**src/rtl/blowfish_round_ctrl.sv**
```systemverilog
// Blowfish round sequencer.
// Walks one 64-bit block through 16 Feistel rounds using an external P-array
// store (combinational read) and a shared F-function ROM with F_LAT edges of
// latency, then applies the two output whitening steps and reports the result
// through a start/busy/done handshake.
module blowfish_round_ctrl #(
  parameter int F_LAT = 1
) (
  input  logic        clk,
  input  logic        rst,
  input  logic        start,
  input  logic        decrypt,
  input  logic [63:0] din,
  output logic [4:0]  p_idx,
  input  logic [31:0] p_data,
  output logic [31:0] f_in,
  input  logic [31:0] f_out,
  output logic        busy,
  output logic        done,
  output logic [63:0] dout
);

  typedef enum logic [2:0] {
    s_idle,
    s_xorp,
    s_wait,
    s_mix,
    s_fin1,
    s_fin2
  } state_t;

  // Last value of the wait counter before the ROM result is usable.
  localparam logic [2:0] WCNT_LAST = 3'(F_LAT - 1);

  state_t      state;
  state_t      state_nxt;

  logic [31:0] l_q;
  logic [31:0] r_q;
  logic [3:0]  rnd;
  logic [2:0]  wcnt;
  logic        dec_q;

  logic [31:0] l_nxt;
  logic [31:0] r_nxt;
  logic [3:0]  rnd_nxt;
  logic [2:0]  wcnt_nxt;
  logic        dec_nxt;
  logic [31:0] f_in_nxt;
  logic        busy_nxt;
  logic        done_nxt;
  logic [63:0] dout_nxt;

  // Round subkey: encryption walks P[0..15], decryption walks P[17..2].
  function automatic logic [4:0] round_key(input logic [3:0] r, input logic dec);
    logic [4:0] ke;
    ke = {1'b0, r};
    return dec ? (5'd17 - ke) : ke;
  endfunction

  // Output whitening subkeys: first step P[16]/P[1], second step P[17]/P[0].
  function automatic logic [4:0] final_key(input logic second, input logic dec);
    logic [4:0] ke;
    if (second) ke = dec ? 5'd0 : 5'd17;
    else        ke = dec ? 5'd1 : 5'd16;
    return ke;
  endfunction

  // State register; reset abandons any block in flight.
  always_ff @(posedge clk) begin
    if (!rst) state <= s_idle;
    else      state <= state_nxt;
  end

  // Half-block, counters, ROM operand and result registers.
  always_ff @(posedge clk) begin
    if (!rst) begin
      l_q   <= '0;
      r_q   <= '0;
      rnd   <= '0;
      wcnt  <= '0;
      dec_q <= 1'b0;
      f_in  <= '0;
      busy  <= 1'b0;
      done  <= 1'b0;
      dout  <= '0;
    end else begin
      l_q   <= l_nxt;
      r_q   <= r_nxt;
      rnd   <= rnd_nxt;
      wcnt  <= wcnt_nxt;
      dec_q <= dec_nxt;
      f_in  <= f_in_nxt;
      busy  <= busy_nxt;
      done  <= done_nxt;
      dout  <= dout_nxt;
    end
  end

  // Next-state, next-register values and the P-array index for each state.
  always_comb begin
    state_nxt = state;
    l_nxt     = l_q;
    r_nxt     = r_q;
    rnd_nxt   = rnd;
    wcnt_nxt  = wcnt;
    dec_nxt   = dec_q;
    f_in_nxt  = f_in;
    busy_nxt  = busy;
    done_nxt  = 1'b0;
    dout_nxt  = dout;
    p_idx     = 5'd0;

    case (state)
      s_idle: begin
        if (start) begin
          l_nxt     = din[63:32];
          r_nxt     = din[31:0];
          dec_nxt   = decrypt;
          rnd_nxt   = 4'd0;
          busy_nxt  = 1'b1;
          state_nxt = s_xorp;
        end
      end

      s_xorp: begin
        // The whitened left half is both kept and sent to the ROM; f_in is
        // only written here so it stays stable while the ROM works.
        p_idx     = round_key(rnd, dec_q);
        l_nxt     = l_q ^ p_data;
        f_in_nxt  = l_q ^ p_data;
        wcnt_nxt  = 3'd0;
        state_nxt = s_wait;
      end

      s_wait: begin
        wcnt_nxt = wcnt + 3'd1;
        if (wcnt == WCNT_LAST) state_nxt = s_mix;
      end

      s_mix: begin
        // Fold F(L) into R and swap halves.
        l_nxt = r_q ^ f_out;
        r_nxt = l_q;
        if (rnd == 4'd15) begin
          state_nxt = s_fin1;
        end else begin
          rnd_nxt   = rnd + 4'd1;
          state_nxt = s_xorp;
        end
      end

      s_fin1: begin
        // Undo the last swap and whiten the right half.
        p_idx     = final_key(1'b0, dec_q);
        l_nxt     = r_q;
        r_nxt     = l_q ^ p_data;
        state_nxt = s_fin2;
      end

      s_fin2: begin
        p_idx     = final_key(1'b1, dec_q);
        dout_nxt  = {l_q ^ p_data, r_q};
        done_nxt  = 1'b1;
        busy_nxt  = 1'b0;
        state_nxt = s_idle;
      end

      default: begin
        state_nxt = s_idle;
      end
    endcase
  end

endmodule

```
**config.mk**
```make
export PLATFORM = asap7
export DESIGN_NAME = blowfish_round_ctrl
export DESIGN_NICKNAME = d
export VERILOG_FILES = /design/src/rtl/blowfish_round_ctrl.sv
export SDC_FILE = /design/constraint.sdc
export NUM_CORES = 1
export LEC_CHECK = 0
export BUFFER_PORTS_ARGS = -buffer_cell BUFx2_ASAP7_75t_R
export CAP_MARGIN = 0
export CORE_MARGIN = 1
export CORE_UTILIZATION = 60
export CORNER = BC
export DETAILED_ROUTE_END_ITERATION = 16
export HOLD_SLACK_MARGIN = 6.0
export PLACE_DENSITY = 0.92
export SETUP_SLACK_MARGIN = 5.0
export SYNTH_ARGS = -nofsm -noshare
export SYNTH_HDL_FRONTEND = slang
export SYNTH_SLANG_ARGS = --single-unit
```
**constraint.sdc**
```tcl
# times in ps, capacitances in fF
create_clock -name clk -period 440 [get_ports clk]
set_input_delay 44 -clock clk [delete_from_list [all_inputs] [get_ports clk]]
set_output_delay 44 -clock clk [all_outputs]
set_load 2 [all_outputs]
```
---- Yosys cells after proc, flatten, opt, wreduce, memory -nomap -nowiden ----
Index checks and enable logic that the tools add are counted.
W data, S select, Z words.
word-level totals
  register bits ........................... 173
  bits of input ports ..................... 132
  output and inout port bits .............. 103
operators by class
  add/subtract/negate cells ............... 3
  eq/ne operators ......................... 9
  multiplexer cells ....................... 19
  bitwise logic cells ..................... 2
  reduce and logical (&&, ||, !) cells .... 13
operators with widths
  kind                   count
  $pmux W32 S4           1
  $pmux W32 S3           1
  $mux W32               2
  $xor A32 B32 Y32       2
  $mux W5                3
  $pmux W3 S5            1
  $pmux W5 S3            1
  $reduce_and A2 Y1      5
  $mux W3                3
  $mux W4                2
  $pmux W4 S2            1
  $eq A3 B2 Y1 const B   2
  $eq A3 B3 Y1 const B   2
  $logic_not A3 Y1       2
  $ne A2 B2 Y1 const B   3
  $pmux W3 S2            1
  $reduce_bool A2 Y1     3
  $sub A5 B4 Y5 const A  1
  $add A4 B1 Y4 const B  1
  $eq A4 B4 Y1 const B   1
  $reduce_bool A4 Y1     1
  $add A3 B1 Y3 const B  1
  $eq A3 B1 Y1 const B   1
  $reduce_and A3 Y1      1
  other kinds (3)        4

---- Logic depth before layout (Yosys ltp) ----
Gate-level depths: netlist of the first run.
  word-level depth ........................ 3
  mapped depth ............................ 7
  gate-level depth less buffers ........... 4

---- Least setup slack after synthesis of the first run ----
OpenSTA, ideal clock, no wires.
  path kind ............................... register to output
  start point ............................. register state[2]
  end point ............................... output port p_idx[0]
  arrival time ............................ 156.1 ps
  setup slack ............................. 239.9 ps
  stages on the path, launching flop included .. 8
  path buffers ............................ 3
  cell sequence ........................... DFFHQNx1 > BUFx6f > BUFx6f > BUFx3 > AND2x2 > XNOR2x2 > AO21x1 > AND2x2
between the ends
  longest elaborated chain between the ends .. 2
  elaborated cells on any way between the ends .. 4
ends and longest elaborated chain
  element                                              RTL line  text
  from (decl)                                          35        state_t state;
  from (signal assigned)                               71        if (!rst) state <= s_idle;
  from (signal assigned)                               72        else state <= state_nxt;
  $eq A3 B3 Y1 / $eq A3 B1 Y1 (equally long branches)  114       case (state)
  $pmux W5 S3 *                                        114
  to (decl)                                            14        output logic [4:0] p_idx,
Mark *: on every way between the ends. The rest lies on a longest branch, timed or not.

---- Worst setup path after layout of the first run ----
  start point ............................. register state[0]
  end point ............................... output port p_idx[1]
Same word-level chain as after synthesis.

==> tab_implementation.tex, run 1 <==
\begin{tabular}{lr}
\hline
Metric & Value \\
\hline
\multicolumn{2}{l}{\textbf{Power and ir drop}} \\
Overall power of the completed layout & 1980 µW \\
Power density over the cells & around 11,000 nW/µm² \\
Fraction of power consumed by sequential logic & around 38\% \\
Net switching fraction of the power & between 30\% and 40\% \\
P\_int & approximately 1400 µW \\
Clock Power Share & slightly below 30\% \\
LEAKAGE & about 0.11 µW \\
Net load switching power & 627 µW \\
Maximum resistive drop on vdd & about 5.2 mV \\
Share of power burned in combinational logic & 32.9\% \\
\multicolumn{2}{l}{\textbf{Timing}} \\
Fmax & around 2500 MHz \\
Number of pins exceeding their max-slew limit in the final report & 0 \\
Clock Skew & a little over 5 ps \\
Number of failing hold endpoints at the final stage & 0 \\
Slew at the pin with the worst max-slew slack & around 260 ps \\
Setup repair after global routing missed its margin & no \\
Min Clock Period, post-route & approximately 400 ps \\
Total of endpoints with negative setup slack in the final report & 0 \\
Share of the cycle needed by the critical path after routing & $\sim$90\% \\
Fin Setup TNS & 0 ps \\
Max-slew headroom at the worst pin & 19.4\% \\
\multicolumn{2}{l}{\textbf{Synth}} \\
Area fraction of the dominant cell type after synthesis & around a third \\
Synthesis-stage register bit count & roughly 170 \\
Number of distinct library cells after synthesis & 34 \\
Average size of a mapped cell & around 0.13 µm² \\
Top cells by area in the synthesized netlist & DFFHQNx1 32\%, OA31x2 17\%, AND3x1 11\%, OA211x2 5.0\%, INVx1 4.7\% \\
Number of warning messages in the yosys log & 1 \\
Ys flop type & DFFHQNx1 \\
Number of instances in the synthesized netlist & about 1,200 \\
Sequential cell area fraction in the yosys report & between 30\% and 40\% \\
Net count of the mapped netlist & roughly 1,300 \\
Fraction of registers with async set/reset & 0\% \\
Cell area after synthesis & about 160 µm² \\
Library cell with the highest instance count after synthesis & AND3x1 \\
Cell type with the highest aggregate area in the netlist & DFFHQNx1 \\
Most frequent cells after synthesis & 192 x AND3x1, 173 x DFFHQNx1, 171 x INVx1 \\
\multicolumn{2}{l}{\textbf{Worst hold path}} \\
Hold Path Stages & 3 \\
HP Class & in2reg \\
Launch point of the worst hold path & din[22] \\
Worst Hold End & r\_q[22]\$\_SDFFE\_PN0P\_ \\
\multicolumn{2}{l}{\textbf{Detailed routing}} \\
Antenna violation net count after detailed routing & 0 \\
Total vias in the final route & 12,600 \\
Via density per instance & slightly above 8 \\
Average wire length per cell after detail routing & 2.46 µm \\
Initial drt markers & 299 \\
Post-detailed-route DRC marker count & 0 \\
Drt total wl & between 3 and 4 mm \\
First-pass iteration count of the detailed router & 4 \\
\multicolumn{2}{l}{\textbf{Setup path}} \\
CP Cell Sequence & INVx3 > NAND2x2 > NOR2x1 > BUFx2 \\
Path type of the worst setup path & reg2out \\
Critical path endpoint category & primary output \\
CP max FO & 39 \\
Data required, critical path & just under 400 ps \\
Reg-to-reg critical path startpoint & state[0]\$\_SDFFE\_PN0P\_ \\
Flop-to-flop setup slack & 71 ps \\
Destination of the worst register-to-register timing path & l\_q[13]\$\_SDFFE\_PN0P\_ \\
Critical path data arrival time & approximately 350 ps \\
Length in cells of the worst reg-to-reg path & 4 \\
Cell family contributing the most delay on the critical path & flip-flops \\
Crit start category & register \\
Critical path buffer and inverter count & 2 \\
Cell type of the slowest stage on the worst timing path & DFFHQNx1 \\
CP peak stage delay & about 100 ps \\
\multicolumn{2}{l}{\textbf{Layout}} \\
Ratio of cells with drive above 1 in the final layout & between 40 and 50\% \\
NumNets Final & around 1,500 \\
Area growth from synthesis to layout & 13.8\% \\
Number of standard cells in the final layout excluding fillers & approximately 1,500 \\
Antenna diode instance count & 0 \\
\multicolumn{2}{l}{\textbf{GRT}} \\
Maximum number of pins on one net before global-route repair & 91 \\
GR Util All Layers & 13.3\% \\
Number of global-route vias before repair & between 10,000 and 15,000 \\
Remaining global-route overflow & 0 \\
Global-route wire length before repair & approximately 5.9 mm \\
\multicolumn{2}{l}{\textbf{Run status}} \\
Outcome & complete, no violations \\
\multicolumn{2}{l}{\textbf{Floorplanning}} \\
Die Footprint & roughly 330 µm² \\
Die boundary width & 18.3 µm \\
Row Count & a little under 60 \\
Floorplan die height & approximately 18 µm \\
Placeable core region & between 200 and 300 µm² \\
Starting utilization of the core area & 61.5\% \\
Total I/O pin count & roughly 240 \\
\multicolumn{2}{l}{\textbf{Clock network}} \\
Clk pin slew, worst setup/hold paths & $\sim$14 ps \\
CTS HTree Levels & 4 \\
Setup bufs post-CTS & 0 \\
Skew-Pair Late Insertion Delay & 64 ps \\
Total clock buffers created by CTS & 17 \\
Sinks on Clock Net & $\sim$170 \\
Clock Path Buffers & 2 \\
TritonCTS clock tree & done \\
Root buffer selected by CTS & BUFx4 \\
\multicolumn{2}{l}{\textbf{Placement}} \\
Total of buffers placed on input and output ports & around 230 \\
Routability Congestion & 0.551 \\
Number of placed instances, taps included & roughly 1,500 \\
HPWL reported at the end of detailed placement & 2.48 mm \\
\multicolumn{2}{l}{\textbf{Run}} \\
Max-cap violations & 0 \\
\hline
\end{tabular}
-- flip-flops by register name, indices dropped and copies added, names as in the netlist, 3 cells and up --
name	flops
dout	64
f_in	32
l_q	32
r_q	32
rnd	4
state	3
wcnt	3
-- placed cells by master, fill, tap and decap left out, types with 4 or more instances in the layout --
master / netlist / routed
AND3x1: 192 / 192
AO21x1: 8 / 8
AO32x1: 34 / 34
INVx3: 0 / 5
DFFHQNx1: 173 / 173
OA31x2: 124 / 124
BUFx2: 81 / 294
BUFx3: 18 / 12
OA21x2: 69 / 69
INVx1: 171 / 171
XNOR2x2: 35 / 35
AND4x1: 5 / 5
NAND2x2: 4 / 4
AND2x2: 41 / 41
BUFx10: 0 / 16
AO221x1: 33 / 33
NAND2x1: 65 / 65
OR3x1: 6 / 5
OA211x2: 68 / 68
NOR2x1: 39 / 39
-- layer usage --
metal  part of all wire [%]  GRT usage [%]  wire length, µm  vias up
M6                        0              0                0        2
M2                       33           29.7             1240     6627
M4                       14           3.28              528      166
M1                        -              -                -     4640
M3                       49           27.6             1870     1166
M5                      4.2           4.13              161        4
M7                    0.026         0.0672                1        -
-- stage by stage --
step           cell area [µm²]  hold WS (ps)  setup slack (ps)  utilization (%)
3_3_place_gp               171          52.7              63.7             66.2
3_5_place_dp               171          53.4              55.5             66.2
5_1_grt                    181          6.20              29.1             70.1
2_1_floorplan              159          50.3               240                -
6_report                   181          8.05              44.7             70.1
4_1_cts                    180          6.00              20.7             69.8
-- timing repair --
action / in CTS / in global routing
endpoints found under the setup margin: 0 / 1
endpoints found under the hold margin: 50 / 10
gates resized for setup: 0 / 1
hold buffers: 50 / 10
-- worst register-to-register path: cells and delay by family, from the launching register on --
family                 cells  stage delay (ps)
and+or+nand+nor            1              102
DFF                        1              101
AOI/OAI and AO/OA          2               90
buffers and inverters      1               67
-- final cells by class --
type / count / area (µm²)
multi-input combinational: 741 / 90.8
fill: 1093 / 77.2
sequential: 173 / 50.4
timing repair buffer: 308 / 22.8
inverter: 173 / 7.61
clock buffer: 22 / 4.87
tap: 118 / 3.44
clock inverter: 9 / 0.846
-- power groups by stage --
stage          registers, µW  logic (µW)  clock network (µW)
2_1_floorplan            756         565                   0
6_report                 750         652                 579
3_3_place_gp             767         622                   0
3_5_place_dp             769         630                   0
5_1_grt                  753         670                 594
4_1_cts                  750         642                 578
-- cell families (layout without fill, tap and decap cells) --
logic type	Yosys count	after routing	share of synthesized area (%)
buffers and inverters	290	512	11.1
DFF	173	173	31.8
AOI/OAI and AO/OA	344	344	33.2
xor gates and xnor gates	37	37	3.74
and+or+nand+nor	360	360	20.2
-- how the worst max path moves through the flow --
stage                                       to  cells after the start                   from  slack [ps]
after floorplan                       p_idx[0]                      7  state[2]$_SDFFE_PN0P_         240
after global placement    l_q[17]$_SDFFE_PN0P_                      4  state[0]$_SDFFE_PN0P_          64
after detailed placement  l_q[12]$_SDFFE_PN0P_                      4  state[0]$_SDFFE_PN0P_          56
after CTS                             p_idx[1]                      4  state[0]$_SDFFE_PN0P_          21
after global routing                  p_idx[1]                      4  state[0]$_SDFFE_PN0P_          29
final                                 p_idx[1]                      4  state[0]$_SDFFE_PN0P_          45
Power figures use the tool's default switching activity.
==> run 2: changes to the inputs <==
==> constraint.sdc (replaced) <==
# times in ps, capacitances in fF
create_clock -name clk -period 440 [get_ports clk]
set_input_delay 44 -clock clk [delete_from_list [all_inputs] [get_ports clk]]
set_output_delay 44 -clock clk [all_outputs]
set_load 1 [all_outputs]
==> run 2 against run 1 <==
Effect of this change: power fell by 3.8%; clock power down 12%; sequential cell count did not move; cell count is 0.58% lower; sequential share of layout area increased by 0.23 points.
==> tab_implementation.tex, run 2 (synthesis results as in run 1) <==
\begin{tabular}{lr}
\hline
Metric & Value \\
\hline
\multicolumn{2}{l}{\textbf{Detailed routing}} \\
Routed M4 length & 581 µm \\
Drt total wl & 3.87 mm \\
M2 routed wirelength after detailed routing & 1.24 mm \\
Post-detailed-route DRC marker count & 0 \\
Average wire length per cell after detail routing & about 2.5 µm \\
Total vias in the final route & 12,500 \\
Initial drt markers & between 300 and 400 \\
M3 wire length & about 1.9 mm \\
First-pass iteration count of the detailed router & 4 \\
Antenna violation net count after detailed routing & 0 \\
Via density per instance & roughly 8.1 \\
\multicolumn{2}{l}{\textbf{Clock network}} \\
Total clock buffers created by CTS & 17 \\
Setup bufs post-CTS & 0 \\
Clk pin slew, worst setup/hold paths & between 10 and 15 ps \\
CTS HTree Levels & 4 \\
Clock Path Buffers & 2 \\
TritonCTS clock tree & done \\
Skew-Pair Late Insertion Delay & about 63 ps \\
Root buffer selected by CTS & BUFx4 \\
Sinks on Clock Net & around 170 \\
\multicolumn{2}{l}{\textbf{GRT}} \\
Global-route wire length before repair & around 6 mm \\
GR Util All Layers & between 10\% and 20\% \\
Remaining global-route overflow & 0 \\
Number of global-route vias before repair & 11,600 \\
Maximum number of pins on one net before global-route repair & between 80 and 90 \\
\multicolumn{2}{l}{\textbf{Layout}} \\
Fill count & 1,116 \\
Area growth from synthesis to layout & 12.9\% \\
Most flop-heavy register & dout \\
Final core area utilization & 69.5\% \\
NumNets Final & around 1,500 \\
Multi-input gate area in the final layout & just over 90 µm² \\
Area taken by flip-flops and latches & about 50 µm² \\
Number of flip-flops in the largest register & 64 \\
Most common library cell in the layout ignoring fill and taps & BUFx2 \\
Ratio of cells with drive above 1 in the final layout & roughly half \\
Antenna diode instance count & 0 \\
Highest-count cells in the layout ignoring fill and taps & 287 x BUFx2, 192 x AND3x1, 173 x DFFHQNx1 \\
\multicolumn{2}{l}{\textbf{Timing}} \\
Share of the cycle needed by the critical path after routing & 92.6\% \\
Post-layout worst setup margin & roughly 33 ps \\
Total of endpoints with negative setup slack in the final report & 0 \\
Worst slack on hold paths & between 8 and 9 ps \\
Number of failing hold endpoints at the final stage & 0 \\
Max-slew headroom at the worst pin & $\sim$32\% \\
Min Clock Period, post-route & just over 400 ps \\
Number of pins exceeding their max-slew limit in the final report & 0 \\
Fin Setup TNS & 0 ps \\
Setup repair after global routing missed its margin & no \\
Slew at the pin with the worst max-slew slack & about 220 ps \\
Clock Skew & roughly 4 ps \\
Fmax & about 2500 MHz \\
\multicolumn{2}{l}{\textbf{Floorplanning}} \\
Die boundary width & 18.3 µm \\
Die Footprint & $\sim$330 µm² \\
Floorplan die height & between 15 and 20 µm \\
Placeable core region & $\sim$260 µm² \\
Row Count & between 50 and 60 \\
Starting utilization of the core area & 61.5\% \\
Total I/O pin count & approximately 240 \\
\multicolumn{2}{l}{\textbf{Placement}} \\
Total of buffers placed on input and output ports & approximately 230 \\
HPWL reported at the end of detailed placement & about 2.5 mm \\
Routability Congestion & 0.552 \\
Worst Setup Slack post-DPL & between 60 and 70 ps \\
\multicolumn{2}{l}{\textbf{Power and ir drop}} \\
Net load switching power & a little over 600 µW \\
Fraction of power consumed by sequential logic & about two fifths \\
Overall power of the completed layout & 1910 µW \\
Clock Power Share & a little over a quarter \\
Net switching fraction of the power & 32.0\% \\
P\_int & around 1300 µW \\
Maximum resistive drop on vdd & $\sim$4.3 mV \\
Power density over the cells & approximately 11,000 nW/µm² \\
Share of power burned in combinational logic & about a third \\
LEAKAGE & $\sim$0.11 µW \\
\multicolumn{2}{l}{\textbf{Setup path}} \\
Reg-to-reg critical path startpoint & state[0]\$\_SDFFE\_PN0P\_ \\
CP Cell Sequence & INVx2 > NAND2x2 > NOR2x1 > BUFx2 \\
Path type of the worst setup path & reg2out \\
Crit start category & register \\
CP max FO & 35 \\
CP peak stage delay & between 100 and 150 ps \\
Critical path data arrival time & approximately 360 ps \\
Data required, critical path & roughly 400 ps \\
Cell type of the slowest stage on the worst timing path & DFFHQNx1 \\
Critical Path Start & state[0]\$\_SDFFE\_PN0P\_ \\
Critical path endpoint category & primary output \\
\multicolumn{2}{l}{\textbf{Run status}} \\
Outcome & complete, no violations \\
\multicolumn{2}{l}{\textbf{Run}} \\
Max-cap violations & 0 \\
\multicolumn{2}{l}{\textbf{Worst hold path}} \\
HP Class & in2reg \\
Launch point of the worst hold path & din[55] \\
\hline
\end{tabular}
## run 2: worst max-delay path, delay by kind of cell (launching register included)
family	cells	cell delay, ps
buf+inv	2	95
flops	1	100
simple gates	2	99
## run 2: layout make-up
| type | instances | area share, % |
|---|---|---|
| clock inverters | 7 | 0.374 |
| repair buffers | 301 | 12.4 |
| clock buffers | 22 | 2.33 |
| flip-flops and latches | 173 | 28.1 |
| multi-input cells | 741 | 50.6 |
| well taps | 118 | 1.92 |
| inverters | 173 | 4.24 |
## run 2: metal layers
metal  share of wire, %  GRT usage, %
M6                    0             0
M7                    0             0
M3                   49          27.4
M4                   15          3.91
M5                  4.5          4.01
M2                   32          30.3
## run 2: final timing paths
kind | slack [ps] | depth (start not counted) | endpoint
max | 33 | 4 | p_idx[1]
min | 8 | 3 | l_q[23]$_SDFFE_PN0P_
max reg2reg | 44 | 4 | l_q[30]$_SDFFE_PN0P_
min reg2reg | 55 | 2 | wcnt[0]$_SDFFE_PN0P_
## run 2: timing repair
item                      in CTS  in global routing
hold buffers                  37                 17
hold endpoints to repair      37                 17
resized for setup              0                  0
## run 2: stage by stage
stage          instance area, µm²  cells
6_report                      179   1535
5_1_grt                       179   1535
4_1_cts                       178   1518
3_5_place_dp                  171   1452
3_3_place_gp                  171   1452
2_1_floorplan                 159   1204
## run 2: power groups by stage
stage          combinational [µW]  clock [µW]  sequential (µW)
6_report                      648         511              747
5_1_grt                       668         525              750
4_1_cts                       637         510              747
3_5_place_dp                  628           0              765
3_3_place_gp                  618           0              764
2_1_floorplan                 559           0              756
==> run 3: changes to the inputs <==
--- a/config.mk
+++ b/config.mk
@@ -7,12 +7,14 @@
 export LEC_CHECK = 0
 export BUFFER_PORTS_ARGS = -buffer_cell BUFx2_ASAP7_75t_R
 export CAP_MARGIN = 0
+export CELL_PAD_IN_SITES_DETAIL_PLACEMENT = 0
+export CELL_PAD_IN_SITES_GLOBAL_PLACEMENT = 2
 export CORE_MARGIN = 1
-export CORE_UTILIZATION = 60
+export CORE_UTILIZATION = 40
 export CORNER = BC
 export DETAILED_ROUTE_END_ITERATION = 16
 export HOLD_SLACK_MARGIN = 6.0
-export PLACE_DENSITY = 0.92
+export PLACE_DENSITY = 0.94
 export SETUP_SLACK_MARGIN = 5.0
 export SYNTH_ARGS = -nofsm -noshare
 export SYNTH_HDL_FRONTEND = slang
==> run 3 against run 2 <==
Effect of this change: via count shrank 2.6%; register-to-register slack gained 45 ps; fmax grew 12%; global-route usage shrank 3.4 points; sequential power is essentially flat; combinational power is essentially flat; worst hold slack gained 6.0 ps; clock power grew 8.4%; largest power group unchanged; largest cell class unchanged; clock skew grew 0.30 ps; non-clock buffer count grew 7.
==> tab_implementation.tex, run 3 (synthesis results as in run 1) <==
\begin{tabular}{lr}
\hline
Metric & Value \\
\hline
\multicolumn{2}{l}{\textbf{Worst hold path}} \\
HP Class & in2reg \\
Worst Hold End & r\_q[30]\$\_SDFFE\_PN0P\_ \\
Launch point of the worst hold path & p\_data[30] \\
Hold Path Stages & 3 \\
\multicolumn{2}{l}{\textbf{Clock network}} \\
CTS HTree Levels & 4 \\
Root buffer selected by CTS & BUFx4 \\
Clk pin slew, worst setup/hold paths & 13 ps \\
Sinks on Clock Net & 173 \\
Total clock buffers created by CTS & 17 \\
Setup bufs post-CTS & 0 \\
Clock Path Buffers & 2 \\
TritonCTS clock tree & done \\
Skew-Pair Late Insertion Delay & approximately 65 ps \\
\multicolumn{2}{l}{\textbf{Detailed routing}} \\
Total vias in the final route & $\sim$12,000 \\
Post-detailed-route DRC marker count & 0 \\
Average wire length per cell after detail routing & between 2 and 3 µm \\
Antenna violation net count after detailed routing & 0 \\
Initial drt markers & between 200 and 300 \\
Via density per instance & 7.74 \\
First-pass iteration count of the detailed router & 4 \\
Drt total wl & $\sim$4.1 mm \\
\multicolumn{2}{l}{\textbf{Setup path}} \\
Length in cells of the worst reg-to-reg path & 5 \\
CP Cell Sequence & BUFx3 > INVx1 > AND3x1 > AO21x1 > AND2x2 > BUFx2 \\
Flop-to-flop setup slack & around 89 ps \\
Path type of the worst setup path & reg2out \\
Destination of the worst register-to-register timing path & dout[23]\$\_SDFFE\_PN0P\_ \\
Critical path data arrival time & roughly 320 ps \\
Cell type of the slowest stage on the worst timing path & DFFHQNx1 \\
Crit start category & register \\
Data required, critical path & slightly below 400 ps \\
CP peak stage delay & about 76 ps \\
Critical path endpoint category & primary output \\
CP max FO & 26 \\
Reg-to-reg critical path startpoint & state[1]\$\_SDFFE\_PN0P\_ \\
\multicolumn{2}{l}{\textbf{Run status}} \\
Outcome & complete, no violations \\
\multicolumn{2}{l}{\textbf{Timing}} \\
Setup repair after global routing missed its margin & no \\
Post-layout worst setup margin & between 70 and 80 ps \\
Fmax & about 2700 MHz \\
Number of failing hold endpoints at the final stage & 0 \\
Share of the cycle needed by the critical path after routing & between 80\% and 90\% \\
Total of endpoints with negative setup slack in the final report & 0 \\
Fin Setup TNS & 0 ps \\
Min Clock Period, post-route & $\sim$360 ps \\
Max-slew headroom at the worst pin & 8.95\% \\
Clock Skew & between 4 and 5 ps \\
Number of pins exceeding their max-slew limit in the final report & 0 \\
Slew at the pin with the worst max-slew slack & $\sim$300 ps \\
\multicolumn{2}{l}{\textbf{Floorplanning}} \\
Starting utilization of the core area & about two fifths \\
Die boundary width & $\sim$22 µm \\
Total I/O pin count & around 240 \\
Floorplan die height & roughly 22 µm \\
Placeable core region & a little under 400 µm² \\
Die Footprint & between 400 and 500 µm² \\
Row Count & 73 \\
\multicolumn{2}{l}{\textbf{Layout}} \\
Most common library cell in the layout ignoring fill and taps & BUFx2 \\
NumNets Final & about 1,500 \\
Area growth from synthesis to layout & 14.2\% \\
Most flop-heavy register & dout \\
Final std cell area, no fill & approximately 180 µm² \\
Number of flip-flops in the largest register & 64 \\
Antenna diode instance count & 0 \\
Ratio of cells with drive above 1 in the final layout & between 40\% and 50\% \\
Highest-count cells in the layout ignoring fill and taps & 299 x BUFx2, 192 x AND3x1, 173 x DFFHQNx1 \\
\multicolumn{2}{l}{\textbf{Power and ir drop}} \\
Power density over the cells & around 11,000 nW/µm² \\
Maximum resistive drop on vdd & roughly 3.3 mV \\
Overall power of the completed layout & roughly 2000 µW \\
LEAKAGE & $\sim$0.11 µW \\
\multicolumn{2}{l}{\textbf{GRT}} \\
Number of global-route vias before repair & between 10,000 and 15,000 \\
Global-route wire length before repair & between 6 and 7 mm \\
GR Util All Layers & $\sim$10\% \\
Remaining global-route overflow & 0 \\
Maximum number of pins on one net before global-route repair & 99 \\
\multicolumn{2}{l}{\textbf{Placement}} \\
Worst Setup Slack post-DPL & a little under 100 ps \\
Routability Congestion & around 0.54 \\
Total of buffers placed on input and output ports & between 200 and 250 \\
DP Area & between 150 and 200 µm² \\
HPWL reported at the end of detailed placement & between 2 and 3 mm \\
\multicolumn{2}{l}{\textbf{Run}} \\
Max-cap violations & 0 \\
\hline
\end{tabular}
run 3: cell types whose count changed in the layout (fill, tap and decap cells not counted), sizes merged:
cell  delta
INV      -4
BUF     +12
run 3: how the worst max path moves through the flow:
stage,to,start,slack [ps]
2_1_floorplan,p_idx[0],state[2]$_SDFFE_PN0P_,241
3_3_place_gp,r_q[8]$_SDFFE_PN0P_,state[1]$_SDFFE_PN0P_,103
3_5_place_dp,r_q[9]$_SDFFE_PN0P_,state[1]$_SDFFE_PN0P_,97
4_1_cts,p_idx[1],state[1]$_SDFFE_PN0P_,77
5_1_grt,p_idx[1],state[1]$_SDFFE_PN0P_,63
6_report,p_idx[0],state[2]$_SDFFE_PN0P_,76
run 3: per-stage QoR:
step	std cells	hold slack [ps]	util [%]
global placement	1479	52.9	43.8
floorplan	1204	50.3	-
finish	1571	14.2	46.3
detailed placement	1479	53.9	43.8
global route	1571	10.2	46.3
CTS	1571	10.6	46.3
run 3: worst max-delay path: cells and delay by family (launching register included):
kind | cells | cell delay (ps)
flip-flops | 1 | 76
buffers and inverters | 3 | 112
AND/OR/NAND/NOR | 2 | 41
AO/OA/AOI/OAI | 1 | 15
run 3: layer usage:
layer | track usage (%) | wire (µm) | vias up
M3 | 20.6 | 1970 | 764
M6 | 0 | 0 | 0
M2 | 23.2 | 1600 | 6606
M7 | 0 | 0 | -
M5 | 2.38 | 119 | 0
M1 | - | - | 4639
M4 | 2.79 | 373 | 153
run 3: where the power goes:
part	internal, µW	switching (µW)
clock network	326	228
logic	331	319
registers	696	50.1
run 3: layout make-up:
| type | instances | area, µm² |
|---|---|---|
| sequential | 173 | 50.4 |
| tap | 146 | 4.26 |
| timing repair buffer | 308 | 22.9 |
| clock buffer | 27 | 5.15 |
| fill | 1987 | 210 |
| multi-input combinational | 741 | 90.8 |
| clock inverter | 3 | 0.219 |
| inverter | 173 | 7.60 |
run 3: timing repair:
action,CTS,global route
endpoints found under the hold margin,62,0
hold buffers,62,0
resized for setup,0,0
